--- src/rtl/sub_pkg.sv ---
// Shared types for the bit-serial subtractor: FSM state encoding.
// Latency: n/a (types only).
// Backpressure: n/a.
package sub_pkg;

  typedef enum logic [1:0] {
    IDLE  = 2'd0,
    SHIFT = 2'd1,
    DONE  = 2'd2
  } state_t;

endpackage

--- src/rtl/full_sub_cell.sv ---
// One-bit full subtractor: d = a - b - bin, bo = borrow out.
// Latency: combinational.
// Backpressure: none.
module full_sub_cell (
  input  logic a,
  input  logic b,
  input  logic bin,
  output logic d,
  output logic bo
);

  assign d  = a ^ b ^ bin;
  assign bo = (~a & b) | (bin & ~(a ^ b));

endmodule

--- src/rtl/serial_subtractor.sv ---
// Bit-serial WIDTH-bit unsigned subtractor, LSB first: {bout, diff} = a - b - bin.
// Latency: done pulses WIDTH+1 cycles after start is accepted; one op per WIDTH+2 cycles.
// Backpressure: none; start is only sampled in IDLE and ignored while busy.
module serial_subtractor
  import sub_pkg::*;
#(
  parameter int WIDTH = 8
) (
  input  logic             clk,
  input  logic             rst_n,
  input  logic             start,
  input  logic [WIDTH-1:0] a,
  input  logic [WIDTH-1:0] b,
  input  logic             bin,
  output logic             busy,
  output logic             done,
  output logic [WIDTH-1:0] diff,
  output logic             bout
);

  localparam int CW = (WIDTH > 1) ? $clog2(WIDTH) : 1;
  localparam logic [CW-1:0] LAST = CW'(WIDTH - 1);

  state_t           state;
  logic [WIDTH-1:0] sa;
  logic [WIDTH-1:0] sb;
  logic [WIDTH-1:0] sd;
  logic             br;
  logic [CW-1:0]    cnt;
  logic             d;
  logic             bo;

  full_sub_cell u_cell (
    .a   (sa[0]),
    .b   (sb[0]),
    .bin (br),
    .d   (d),
    .bo  (bo)
  );

  always_ff @(posedge clk or negedge rst_n) begin
    if (!rst_n) begin
      state <= IDLE;
      sa    <= '0;
      sb    <= '0;
      sd    <= '0;
      br    <= 1'b0;
      cnt   <= '0;
      busy  <= 1'b0;
      done  <= 1'b0;
      diff  <= '0;
      bout  <= 1'b0;
    end else begin
      case (state)
        IDLE: begin
          done <= 1'b0;
          if (start) begin
            sa    <= a;
            sb    <= b;
            br    <= bin;
            cnt   <= '0;
            sd    <= '0;
            busy  <= 1'b1;
            state <= SHIFT;
          end
        end
        SHIFT: begin
          sd  <= {d, sd[WIDTH-1:1]};
          sa  <= {1'b0, sa[WIDTH-1:1]};
          sb  <= {1'b0, sb[WIDTH-1:1]};
          br  <= bo;
          cnt <= cnt + 1'b1;
          // This cycle consumes the MSB, so the final word is the shift-in value.
          if (cnt == LAST) begin
            diff  <= {d, sd[WIDTH-1:1]};
            bout  <= bo;
            done  <= 1'b1;
            state <= DONE;
          end
        end
        DONE: begin
          done  <= 1'b0;
          busy  <= 1'b0;
          state <= IDLE;
        end
        default: begin
          done  <= 1'b0;
          busy  <= 1'b0;
          state <= IDLE;
        end
      endcase
    end
  end

endmodule
--- config.mk ---
export PLATFORM = asap7
export DESIGN_NAME = serial_subtractor
export DESIGN_NICKNAME = d
export VERILOG_FILES = /design/src/rtl/sub_pkg.sv /design/src/rtl/full_sub_cell.sv /design/src/rtl/serial_subtractor.sv
export SDC_FILE = /design/constraint.sdc
export NUM_CORES = 1
export LEC_CHECK = 0
export ABC_AREA = 1
export BUFFER_PORTS_ARGS = -buffer_cell BUFx2_ASAP7_75t_R
export CORE_MARGIN = 1.2
export CORE_UTILIZATION = 55
export CORNER = WC
export DETAILED_ROUTE_END_ITERATION = 10
export PLACE_DENSITY = 0.89
export SYNTH_ARGS = -nofsm -noshare
export SYNTH_HDL_FRONTEND = slang
export SYNTH_SLANG_ARGS = --single-unit
export TNS_END_PERCENT = 20
--- constraint.sdc ---
# times in ps, capacitances in fF
create_clock -name clk -period 470 [get_ports clk]
set_clock_uncertainty 15 [all_clocks]
set_input_delay 94 -clock clk [delete_from_list [all_inputs] [get_ports clk]]
set_output_delay 94 -clock clk [all_outputs]
set_load 3 [all_outputs]
--- asap7_excerpts/config.mk ---
# Excerpt of asap7/config.mk
# A value set with ?= is a default, which the design's own settings replace.
export DONT_USE_CELLS          = *x1p*_ASAP7* *xp*_ASAP7*
export DONT_USE_CELLS          += SDF* ICG*
export PLACE_DENSITY ?= 0.60
export MIN_ROUTING_LAYER       ?= M2
export MIN_CLK_ROUTING_LAYER   ?= M4
export MAX_ROUTING_LAYER       ?= M7
--- asap7_excerpts/tech.lef ---
# Excerpt of asap7/lef/asap7_tech_1x_201209.lef
LAYER M2
  TYPE ROUTING ;
  DIRECTION HORIZONTAL ;
  WIDTH 0.018 ;
  PITCH 0.045 0.036 ;
END M2
LAYER M3
  TYPE ROUTING ;
  DIRECTION VERTICAL ;
  PITCH 0.036 ;
  WIDTH 0.018 ;
END M3
LAYER M4
  TYPE ROUTING ;
  DIRECTION HORIZONTAL ;
  PITCH 0.048 ;
  WIDTH 0.024 ;
END M4
LAYER M5
  TYPE ROUTING ;
  DIRECTION VERTICAL ;
  PITCH 0.048 ;
  WIDTH 0.024 ;
END M5
LAYER M6
  TYPE ROUTING ;
  DIRECTION HORIZONTAL ;
  PITCH 0.064 ;
  WIDTH 0.032 ;
END M6
LAYER M7
  TYPE ROUTING ;
  DIRECTION VERTICAL ;
  PITCH 0.064 ;
  WIDTH 0.032 ;
  TYPE ROUTING ;
  DIRECTION VERTICAL ;
END M7
# Excerpt of asap7/lef/asap7sc7p5t_28_R_1x_220121a.lef
SITE asap7sc7p5t
  CLASS CORE ;
  SIZE 0.054 BY 0.270 ;
END asap7sc7p5t
--- asap7_excerpts/setRC.tcl ---
# Excerpt of asap7/setRC.tcl
# kohm/um and fF/um, for estimates until the routed wires are extracted.
set_layer_rc -layer M2 -resistance 4.62311E-02 -capacitance 1.84542E-01
set_layer_rc -layer M3 -resistance 3.63251E-02 -capacitance 1.53955E-01
set_layer_rc -layer M4 -resistance 2.03083E-02 -capacitance 1.89434E-01
set_layer_rc -layer M5 -resistance 1.93005E-02 -capacitance 1.71593E-01
set_layer_rc -layer M6 -resistance 1.18619E-02 -capacitance 1.76146E-01
set_layer_rc -layer M7 -resistance 1.25311E-02 -capacitance 1.47030E-01
set_wire_rc -signal -resistance 3.23151E-02 -capacitance 1.73323E-01
set_wire_rc -clock -resistance 5.13971E-02 -capacitance 1.44549E-01
--- asap7_excerpts/cells.lib ---
/* An excerpt, not the whole library; the values are those that the flow read. Cells: for some kinds
   of gate, the type with the most total area after synthesis of run 1. Some cells of the worst
   setup path after layout of run 1 are included. Delay tables are given for some arcs of that path,
   cut to the rows and columns near its slews and loads. Where several tables fit an arc's edges,
   the slowest sets its delay; tables that set no delay on this path are left out. The other tables
   are samples, cut to their first index points. All files have the units and conditions of the
   first. Everything else is left out. */
/* asap7/lib/NLDM/asap7sc7p5t_AO_RVT_SS_nldm_211120.lib.gz */
library (asap7sc7p5t_AO_RVT_SS_nldm_211120) {
  delay_model : table_lookup;
  capacitive_load_unit (1,ff);
  leakage_power_unit : "1pW";
  time_unit : "1ps";
  voltage_unit : "1V";
  input_threshold_pct_fall : 50;
  input_threshold_pct_rise : 50;
  nom_temperature : 100;
  nom_voltage : 0.63;
  output_threshold_pct_fall : 50;
  output_threshold_pct_rise : 50;
  slew_lower_threshold_pct_fall : 10;
  slew_lower_threshold_pct_rise : 10;
  slew_upper_threshold_pct_fall : 90;
  slew_upper_threshold_pct_rise : 90;
  operating_conditions (PVT_0P63V_100C) {
    process : 1;
    temperature : 100;
    voltage : 0.63;
  }
  lu_table_template (delay_template_7x7_x1) {
    variable_1 : input_net_transition;
    variable_2 : total_output_net_capacitance;
  }
  cell (AOI21x1_ASAP7_75t_R) {
    area : 0.11664;
    pin (Y) {
      direction : output;
      function : "(!A1 * !B) + (!A2 * !B)";
      max_capacitance : 23.04;
      timing () {
        related_pin : "B";
        timing_sense : negative_unate;
        timing_type : combinational;
        when : "(A1 * !A2)";
        cell_rise (delay_template_7x7_x1) {
          index_1 ("20, 40");
          index_2 ("1.44, 2.88");
          values ( \
            "24.1901, 33.5064", \
            "30.3571, 39.7861" \
          );
        }
      }
    }
    pin (A1) {
      direction : input;
      capacitance : 1.02945;
    }
    pin (A2) {
      direction : input;
      capacitance : 0.885352;
    }
    pin (B) {
      direction : input;
      capacitance : 1.06635;
    }
  }
}
/* asap7/lib/NLDM/asap7sc7p5t_INVBUF_RVT_SS_nldm_220122.lib.gz */
library (asap7sc7p5t_INVBUF_RVT_SS_nldm_211120) {
  lu_table_template (delay_template_7x7_x1) {
    variable_1 : input_net_transition;
    variable_2 : total_output_net_capacitance;
  }
  cell (BUFx2_ASAP7_75t_R) {
    area : 0.0729;
    pin (Y) {
      direction : output;
      function : "A";
      max_capacitance : 92.16;
      timing () {
        related_pin : "A";
        timing_sense : positive_unate;
        timing_type : combinational;
        cell_rise (delay_template_7x7_x1) {
          index_1 ("40, 80");
          index_2 ("23.04, 46.08, 92.16");
          values ( \
            "107.291, 181.112, 328.579", \
            "117.768, 191.583, 339.081" \
          );
        }
      }
    }
    pin (A) {
      direction : input;
      capacitance : 0.5065;
    }
  }
  cell (INVx4_ASAP7_75t_R) {
    area : 0.08748;
    pin (Y) {
      direction : output;
      function : "!A";
      max_capacitance : 184.32;
      timing () {
        related_pin : "A";
        timing_sense : negative_unate;
        timing_type : combinational;
        cell_fall (delay_template_7x7_x1) {
          index_1 ("20, 40, 80, 160");
          index_2 ("2.88, 5.76, 11.52");
          values ( \
            "12.7485, 16.8706, 24.0388", \
            "17.1784, 22.9865, 31.6428", \
            "23.169, 31.2518, 43.417", \
            "31.1597, 42.3885, 59.3723" \
          );
        }
      }
    }
    pin (A) {
      direction : input;
      capacitance : 2.17094;
    }
  }
}
/* asap7/lib/NLDM/asap7sc7p5t_OA_RVT_SS_nldm_211120.lib.gz */
library (asap7sc7p5t_OA_RVT_SS_nldm_211120) {
  lu_table_template (delay_template_7x7_x1) {
    variable_1 : input_net_transition;
    variable_2 : total_output_net_capacitance;
  }
  cell (OAI21x1_ASAP7_75t_R) {
    area : 0.11664;
    leakage_power () {
      value : 1909.21;
    }
    pin (Y) {
      direction : output;
      function : "(!A1 * !A2) + (!B)";
      max_capacitance : 46.08;
      timing () {
        related_pin : "A2";
        timing_sense : negative_unate;
        timing_type : combinational;
        cell_rise (delay_template_7x7_x1) {
          index_1 ("20, 40");
          index_2 ("0.72, 1.44");
          values ( \
            "18.913, 23.5581", \
            "23.016, 28.2691" \
          );
        }
      }
    }
    pin (A1) {
      direction : input;
      capacitance : 1.02824;
    }
    pin (A2) {
      direction : input;
      capacitance : 0.874367;
    }
    pin (B) {
      direction : input;
      capacitance : 1.16756;
    }
  }
}
/* asap7/lib/NLDM/asap7sc7p5t_SEQ_RVT_SS_nldm_220123.lib */
library (asap7sc7p5t_SEQ_RVT_SS_nldm_220123) {
  lu_table_template (delay_template_7x7) {
    variable_1 : input_net_transition;
    variable_2 : total_output_net_capacitance;
  }
  power_lut_template (passive_power_template_7x1) {
    variable_1 : input_transition_time;
  }
  cell (DFFASRHQNx1_ASAP7_75t_R) {
    area : 0.37908;
    leakage_power () {
      value : 4004.39;
    }
    pin (QN) {
      direction : output;
      function : "IQN";
      max_capacitance : 46.08;
      timing () {
        related_pin : "CLK";
        timing_sense : non_unate;
        timing_type : rising_edge;
        cell_rise (delay_template_7x7) {
          index_1 ("40, 80, 160");
          index_2 ("2.88, 5.76");
          values ( \
            "109.524, 131.846", \
            "120.426, 142.748", \
            "135.837, 158.144" \
          );
        }
      }
    }
    pin (CLK) {
      direction : input;
      capacitance : 0.433982;
      internal_power () {
        when : "(!D * !RESETN * !SETN * !QN)";
        rise_power (passive_power_template_7x1) {
          index_1 ("5, 10");
          values ( \
            "0.212268, 0.210696" \
          );
        }
      }
    }
    pin (D) {
      direction : input;
      capacitance : 0.527811;
    }
    pin (RESETN) {
      direction : input;
      capacitance : 0.704025;
    }
    pin (SETN) {
      direction : input;
      capacitance : 1.02641;
    }
    ff (IQN,IQNN) {
      clear : "!SETN";
      clocked_on : "CLK";
      next_state : "!D";
      preset : "!RESETN";
    }
  }
}
/* asap7/lib/NLDM/asap7sc7p5t_SIMPLE_RVT_SS_nldm_211120.lib.gz */
library (asap7sc7p5t_SIMPLE_RVT_SS_nldm_211120) {
  lu_table_template (delay_template_7x7_x1) {
    variable_1 : input_net_transition;
    variable_2 : total_output_net_capacitance;
  }
  power_lut_template (power_template_7x7_x1) {
    variable_1 : input_transition_time;
    variable_2 : total_output_net_capacitance;
  }
  cell (NAND2x1_ASAP7_75t_R) {
    area : 0.08748;
    leakage_power () {
      value : 1019.9;
    }
    pin (Y) {
      direction : output;
      function : "(!A) + (!B)";
      max_capacitance : 46.08;
      timing () {
        related_pin : "A";
        timing_sense : negative_unate;
        timing_type : combinational;
        cell_fall (delay_template_7x7_x1) {
          index_1 ("80, 160, 320");
          index_2 ("0.72, 1.44");
          values ( \
            "23.3257, 28.7459", \
            "28.8695, 36.6375", \
            "33.6787, 45.0014" \
          );
        }
      }
      internal_power () {
        related_pin : "B";
        rise_power (power_template_7x7_x1) {
          index_1 ("5, 10, 20");
          index_2 ("0.72, 1.44");
          values ( \
            "0.154834, 0.159677", \
            "0.148475, 0.154539", \
            "0.143537, 0.146808" \
          );
        }
      }
    }
    pin (A) {
      direction : input;
      capacitance : 0.924899;
    }
    pin (B) {
      direction : input;
      capacitance : 0.924444;
    }
  }
}
Cells and area after synthesis of run 1, for the excerpt's cell types.
Cells by type: DFFASRHQNx1 (number 40, area of all instances 15.163 sq um); NAND2x1 (number 44, area of all instances 3.849 sq um); OAI21x1 (number 28, area of all instances 3.266 sq um); BUFx2 (number 6, area of all instances 0.437 sq um); AOI21x1 (number 1, area of all instances 0.117 sq um); INVx4 (number 1, area of all instances 0.087 sq um); other types (19) (number 111, area of all instances 10.950 sq um); total (number 231, area of all instances 33.869 sq um).

Cell delays on the worst setup path of the routed design of run 1. Extracted parasitics: loads include the wires, and delays are computed at the effective capacitance, not at the whole load.

Path type: reg2reg. Launch clock arrival: 84.1 ps.

Arc by arc: DFFASRHQNx1 (pins CLK -> QN, transitions rise -> rise, input wire delay 0.0 ps, input transition 67.8 ps, output load 3.29 fF, arc delay 120.0 ps); INVx4 (pins A -> Y, transitions rise -> fall, input wire delay 0.5 ps, input transition 68.9 ps, output load 5.12 fF, arc delay 27.0 ps); AOI21x1 (pins B -> Y, transitions fall -> rise, input wire delay 0.6 ps, input transition 30.7 ps, output load 1.67 fF, arc delay 29.0 ps); BUFx2 (pins A -> Y, transitions rise -> rise, input wire delay 0.1 ps, input transition 43.8 ps, output load 23.89 fF, arc delay 105.8 ps); NAND2x1 (pins A -> Y, transitions rise -> fall, input wire delay 9.7 ps, input transition 190.3 ps, output load 0.99 fF, arc delay 32.9 ps); OAI21x1 (pins A2 -> Y, transitions fall -> rise, input wire delay 0.1 ps, input transition 37.0 ps, output load 0.89 fF, arc delay 23.6 ps).

Data arrival time: 433.5 ps. Data required time: 508.9 ps. Setup slack: 75.4 ps.

==> flow_summary.toml, run 1 <==
[outcome]
status = "finished, final reports clean"

[critical_path]
worst_setup_path_start_kind = "flip-flop"
worst-endpoint-required_ps = 509
worstPathMaxFanout = 22
crit_type = "reg -> reg"
critPathCaptureType = "flip-flop"
worstPathArrival_ps = 433

[place]
dpl.hpwl_um = 387
io_buffers = 30
placed_cells = 350
placed_cell_area_um2 = 38.4
gp_congestion = 0.546

[route]
ant_nets = 0
viasPerCell = 5.87
post_drt_wl_per_cell_um = 1.51
dr.pass1.iters = 2
wl_m3_um = 273
drtIter0Drc = 61
dr_wl_m4_um = 46
m2Wirelength_um = 199
top_layer_used = "M5"
drc = 0
wl_um = 540
vias = 2103

[timing]
tns_ps = 0
setup_viol = 0
rsz0062_at_grt = "no"
maxSlewHeadroom = 0.404
finalHoldViolCount = 0
max_freq_ghz = 2.53
worstMarginPinSlew_ps = 191
min_period_ps = 395
slew_viol_final = 0
min_period_over_period = 0.839

[global_route]
grt_pass1_vias = 2076
track_usage = 0.0690
grt_start_max_net_pins = 28
grt_pass1_wl_um = 918
gr-total-overflow = 0

[logic_synthesis]
synth_area_um2 = 33.9
synth_area_leaders = "DFFASRHQNx1 45%, NAND2x1 11%, NAND3x1 11%"
synth-seq-cells = 40
netlist_instances = 231
seq_area_frac_synth = 0.448
synth_top_area_cell = "DFFASRHQNx1"
ys.warnings.count = 1
synth_cell_type_count = 25
syn_area_per_cell_um2 = 0.147
synth_top_area_frac = 0.448

[cells_and_area]
mostFrequentLayoutCell = "NAND2x1"
layout_common_cells = "44 x NAND2x1, 41 x BUFx2, 40 x INVx1, 40 x DFFASRHQNx1, 40 x TIEHIx1"
drive_above_1_share = 0.182
diodes = 0
design_area_um2 = 39.1
final_nets = 322
area_growth_pct = 15.3
fin_cells = 358

[clocking]
numCtsBuffers = 5
cts.sinks = 40
hold_buffers = 0
cts_buffer_depth = 2
htree_levels = 2
cts_tree = "done"
insertion_delay_ps = 84
cts_resized = 0
root_buffer = "BUFx2"
clkTransAtPathRegs_ps = 68
post_cts.repair.setup_buffers = 0

[power_and_ir_drop]
power_density_mw_per_mm2 = 11100
leakage_nw = 302
ir_worst_vdd_v = 0.00345
report.power.total_w = 0.000433

[floorplan]
dieHeight_um = 10.2
core_area_um2 = 58.8
initial_core_util = 0.576
pin_count = 31
dieArea_um2 = 105
die_w_um = 10.2
num_rows = 28

[min_path]
hp-class = "in -> reg"

[flow_run]
maxCapViolations = 0
layer usage:
metal	up-vias	global-route usage
M7	-	0
M6	0	0
M5	0	0.0240
M4	23	0.0191
M3	105	0.141
M2	1170	0.151
M1	805	-
synthesized netlist by cell type:
cell type,n
NAND2x1,44
INVx1,41
DFFASRHQNx1,40
OAI21x1,28
NAND3x1,24
NOR2x1,18
OAI22x1,7
BUFx2,6
BUFx3,3
BUFx12f,2
BUFx6f,2
NAND2x2,2
OA21x2,2
AND3x1,1
AO21x1,1
AOI21x1,1
FAx1,1
INVx2,1
INVx4,1
INVx5,1
NOR2x2,1
NOR3x1,1
OR3x1,1
TIEHIx1,1
XNOR2x2,1
metrics by stage:
step	util	worst slack [ps]	hold slack (ps)
after floorplan	-	107	50.8
final	0.664	75.4	10.8
after CTS	0.664	79.6	9.42
after global placement	0.654	89.3	67.7
after global routing	0.664	64.9	7.10
after detailed placement	0.654	83.9	67.7
flip-flops by register name (all words and copies together) (netlist names):
name,cells
br,1
done,1
bout,1
sd,7
cnt,3
sb,8
busy,1
diff,8
sa,8
state,2
power breakdown:
group	switching, W	internal, W
logic	0.000147	0.0000860
registers	0.0000289	0.000129
clock network	0.0000289	0.0000118
worst paths after layout:
| check | endpoint | from | depth (start not counted) | slack [ps] |
|---|---|---|---|---|
| hold reg to reg | sd[6] | sd[7] | 1 | 65 |
| setup reg to reg | sb[0] | state[1] | 5 | 75 |
| max in group asynchronous | sa[6] | rst_n | 2 | 292 |
| setup / recovery | sb[0] | state[1] | 5 | 75 |
| min in group asynchronous | sd[4] | rst_n | 1 | 15 |
| hold / removal | sa[7] | a[7] | 3 | 11 |
worst max-delay path, cell delays in order (launching register included):
cell and delay, ps:
DFFASRHQNx1 120, INVx4 27, AOI21x1 29, BUFx2 106, NAND2x1 33, OAI21x1 24
cell families (layout without fill, tap and decap cells):
group,Yosys count,after routing,synth area share
buffers and inverters,57,89,0.105
AO/OA/AOI/OAI,39,39,0.139
AND/OR/NAND/NOR,92,92,0.297
other,1,40,0.00129
XOR/XNOR,1,1,0.00474
flip-flops,40,40,0.448
adder cells (fa/ha/maj),1,1,0.00603
area by class of cell:
cell class	instances	area, um2
Timing Repair Buffer	37	2.71
Inverter	44	2.06
Tie cell	40	1.75
Sequential cell	40	15.2
Clock inverter	3	0.277
Tap cell	56	1.63
Clock buffer	5	0.365
Multi-Input combinational cell	133	15.1
Fill cell	321	19.7
Power figures use the tool's default switching activity.
==> run 2: changes to the inputs <==
--- a/config.mk
+++ b/config.mk
@@ -8,10 +8,10 @@
 export ABC_AREA = 1
 export BUFFER_PORTS_ARGS = -buffer_cell BUFx2_ASAP7_75t_R
 export CORE_MARGIN = 1.2
-export CORE_UTILIZATION = 55
+export CORE_UTILIZATION = 53
 export CORNER = WC
 export DETAILED_ROUTE_END_ITERATION = 10
-export PLACE_DENSITY = 0.89
+export PLACE_DENSITY = 0.9
 export SYNTH_ARGS = -nofsm -noshare
 export SYNTH_HDL_FRONTEND = slang
 export SYNTH_SLANG_ARGS = --single-unit
==> constraint.sdc (replaced) <==
# times in ps, capacitances in fF
create_clock -name clk -period 360 [get_ports clk]
set_clock_uncertainty 15 [all_clocks]
set_input_delay 72 -clock clk [delete_from_list [all_inputs] [get_ports clk]]
set_output_delay 72 -clock clk [all_outputs]
set_load 3 [all_outputs]
==> run 2 against run 1 <==
Compared with the run above:
- via count increased by 3.7%
- core utilization is 0.34 points lower
- maximum frequency grew 13%
- critical path depth is the same
- power is 34% higher
- cell area up 5.2%
- count of clock-buffer cells in the layout is 2 higher
- cell count up 6.7%
- combinational power increased by 36%
- sequential share of layout area shrank 1.9 points
- non-clock buffer count up 22
==> flow_summary.toml, run 2 (synthesized netlist as in run 1, its figures left out) <==
[place]
gp_congestion = 0.527
placed_cell_area_um2 = 39.1
dpl.hpwl_um = 407
io_buffers = 30
placed_cells = 357

[timing]
min_period_ps = 348
max_freq_ghz = 2.87
finalHoldViolCount = 0
slew_viol_final = 0
setup_viol = 0
worstMarginPinSlew_ps = 119
tns_ps = 0
rsz0062_at_grt = "yes"
min_period_over_period = 0.967
maxSlewHeadroom = 0.630

[cells_and_area]
area_growth_pct = 21.3
design_area_um2 = 41.1
layout_common_cells = "56 x BUFx2, 44 x NAND2x1, 40 x INVx1, 40 x DFFASRHQNx1, 40 x TIEHIx1"
fin_cells = 382
diodes = 0
mostFrequentLayoutCell = "BUFx2"
final_nets = 344
final_util = 0.661
drive_above_1_share = 0.238
top_regs = "diff x8, sa x8, sb x8"

[floorplan]
dieHeight_um = 10.4
num_rows = 29
die_w_um = 10.4
core_area_um2 = 62.2
dieArea_um2 = 108
initial_core_util = 0.545
pin_count = 31

[clocking]
cts_tree = "done"
root_buffer = "BUFx2"
post_cts.repair.setup_buffers = 0
cts_buffer_depth = 2
clkTransAtPathRegs_ps = 56
numCtsBuffers = 5
cts.sinks = 40
insertion_delay_ps = 79
htree_levels = 2

[route]
ant_nets = 0
vias = 2180
dr.pass1.iters = 2
drc = 0
wl_m3_um = 283
viasPerCell = 5.71
wl_um = 551
m2Wirelength_um = 196
dr_wl_m4_um = 46
drtIter0Drc = 36
post_drt_wl_per_cell_um = 1.44

[critical_path]
crit_type = "reg -> reg"
r2r_start = "state[1]"
worstPathMaxFanout = 10
cp_cell_sequence = "INVx6 > NOR2x2 > BUFx3 > NOR2x1 > OAI21x1"
worst-endpoint-required_ps = 397
cpPeakStageDelay_ps = 121
slowest_stage = "DFFASRHQNx1"
critPathCaptureType = "flip-flop"
r2r_cells = 5
worstPathArrival_ps = 385
worst_setup_path_start_kind = "flip-flop"
crit_start = "state[1]"

[min_path]
hp-class = "in -> async"

[flow_run]
maxCapViolations = 0

[global_route]
gr-total-overflow = 0
grt_pass1_vias = 2101
grt_start_max_net_pins = 25
track_usage = 0.0637
grt_pass1_wl_um = 908

[power_and_ir_drop]
report.power.total_w = 0.000579
leakage_nw = 337
power_density_mw_per_mm2 = 14100
ir_worst_vdd_v = 0.00413

[outcome]
status = "finished, final reports clean"
run 2: cell types whose count changed in the layout (fill, tap and decap cells not counted), sizes merged:
cell,change
BUF,+24
INV,-2
run 2: metrics by stage:
stage / setup slack (ps) / hold slack (ps)
after floorplan: -0.0787 / 28.8
after global placement: 21.9 / 68.7
after detailed placement: 15.8 / 69.2
after CTS: 9.81 / 0.0955
after global routing: -4.34 / 0.807
final: 11.8 / 2.24
run 2: routing by layer:
metal,track usage,share of wire,vias to the layer above
M1,-,-,849
M2,0.135,0.36,1179
M3,0.134,0.51,131
M4,0.0169,0.083,21
M5,0.0236,0.045,0
M6,0,0,0
M7,0,0,-
run 2: worst paths after layout:
| kind | end | slack (ps) |
|---|---|---|
| max | sb[5] | 12 |
| min | diff[4] | 2 |
| max reg2reg | sb[5] | 12 |
| min reg2reg | sd[6] | 67 |
| max in group asynchronous | br | 216 |
| min in group clk | sb[5] | 5 |
run 2: where the power goes:
part	internal (W)	total, W	switching, W
clock	0.0000233	0.0000557	0.0000324
combinational	0.000121	0.000319	0.000197
sequential	0.000169	0.000205	0.0000365
run 2: area by class of cell:
class | instances | area, um2
clock inverter | 1 | 0.0729
tap | 58 | 1.69
multi-input combinational | 133 | 15.1
timing repair buffer | 59 | 4.58
fill | 319 | 21.1
sequential | 40 | 15.2
inverter | 44 | 2.08
tie | 40 | 1.75
clock buffer | 7 | 0.642
run 2: what timing repair did:
item                                    CTS  global route
hold buffers                             11             6
endpoints found under the setup margin    0             8
resized for setup                         0             0
endpoints found under the hold margin    26             6
run 2: worst max-delay path: cells and delay by family, from the launching register on:
family | cells | cell delay, ps
DFF | 1 | 121
buffers and inverters | 2 | 89
and+or+nand+nor | 2 | 72
AOI/OAI and AO/OA | 1 | 22
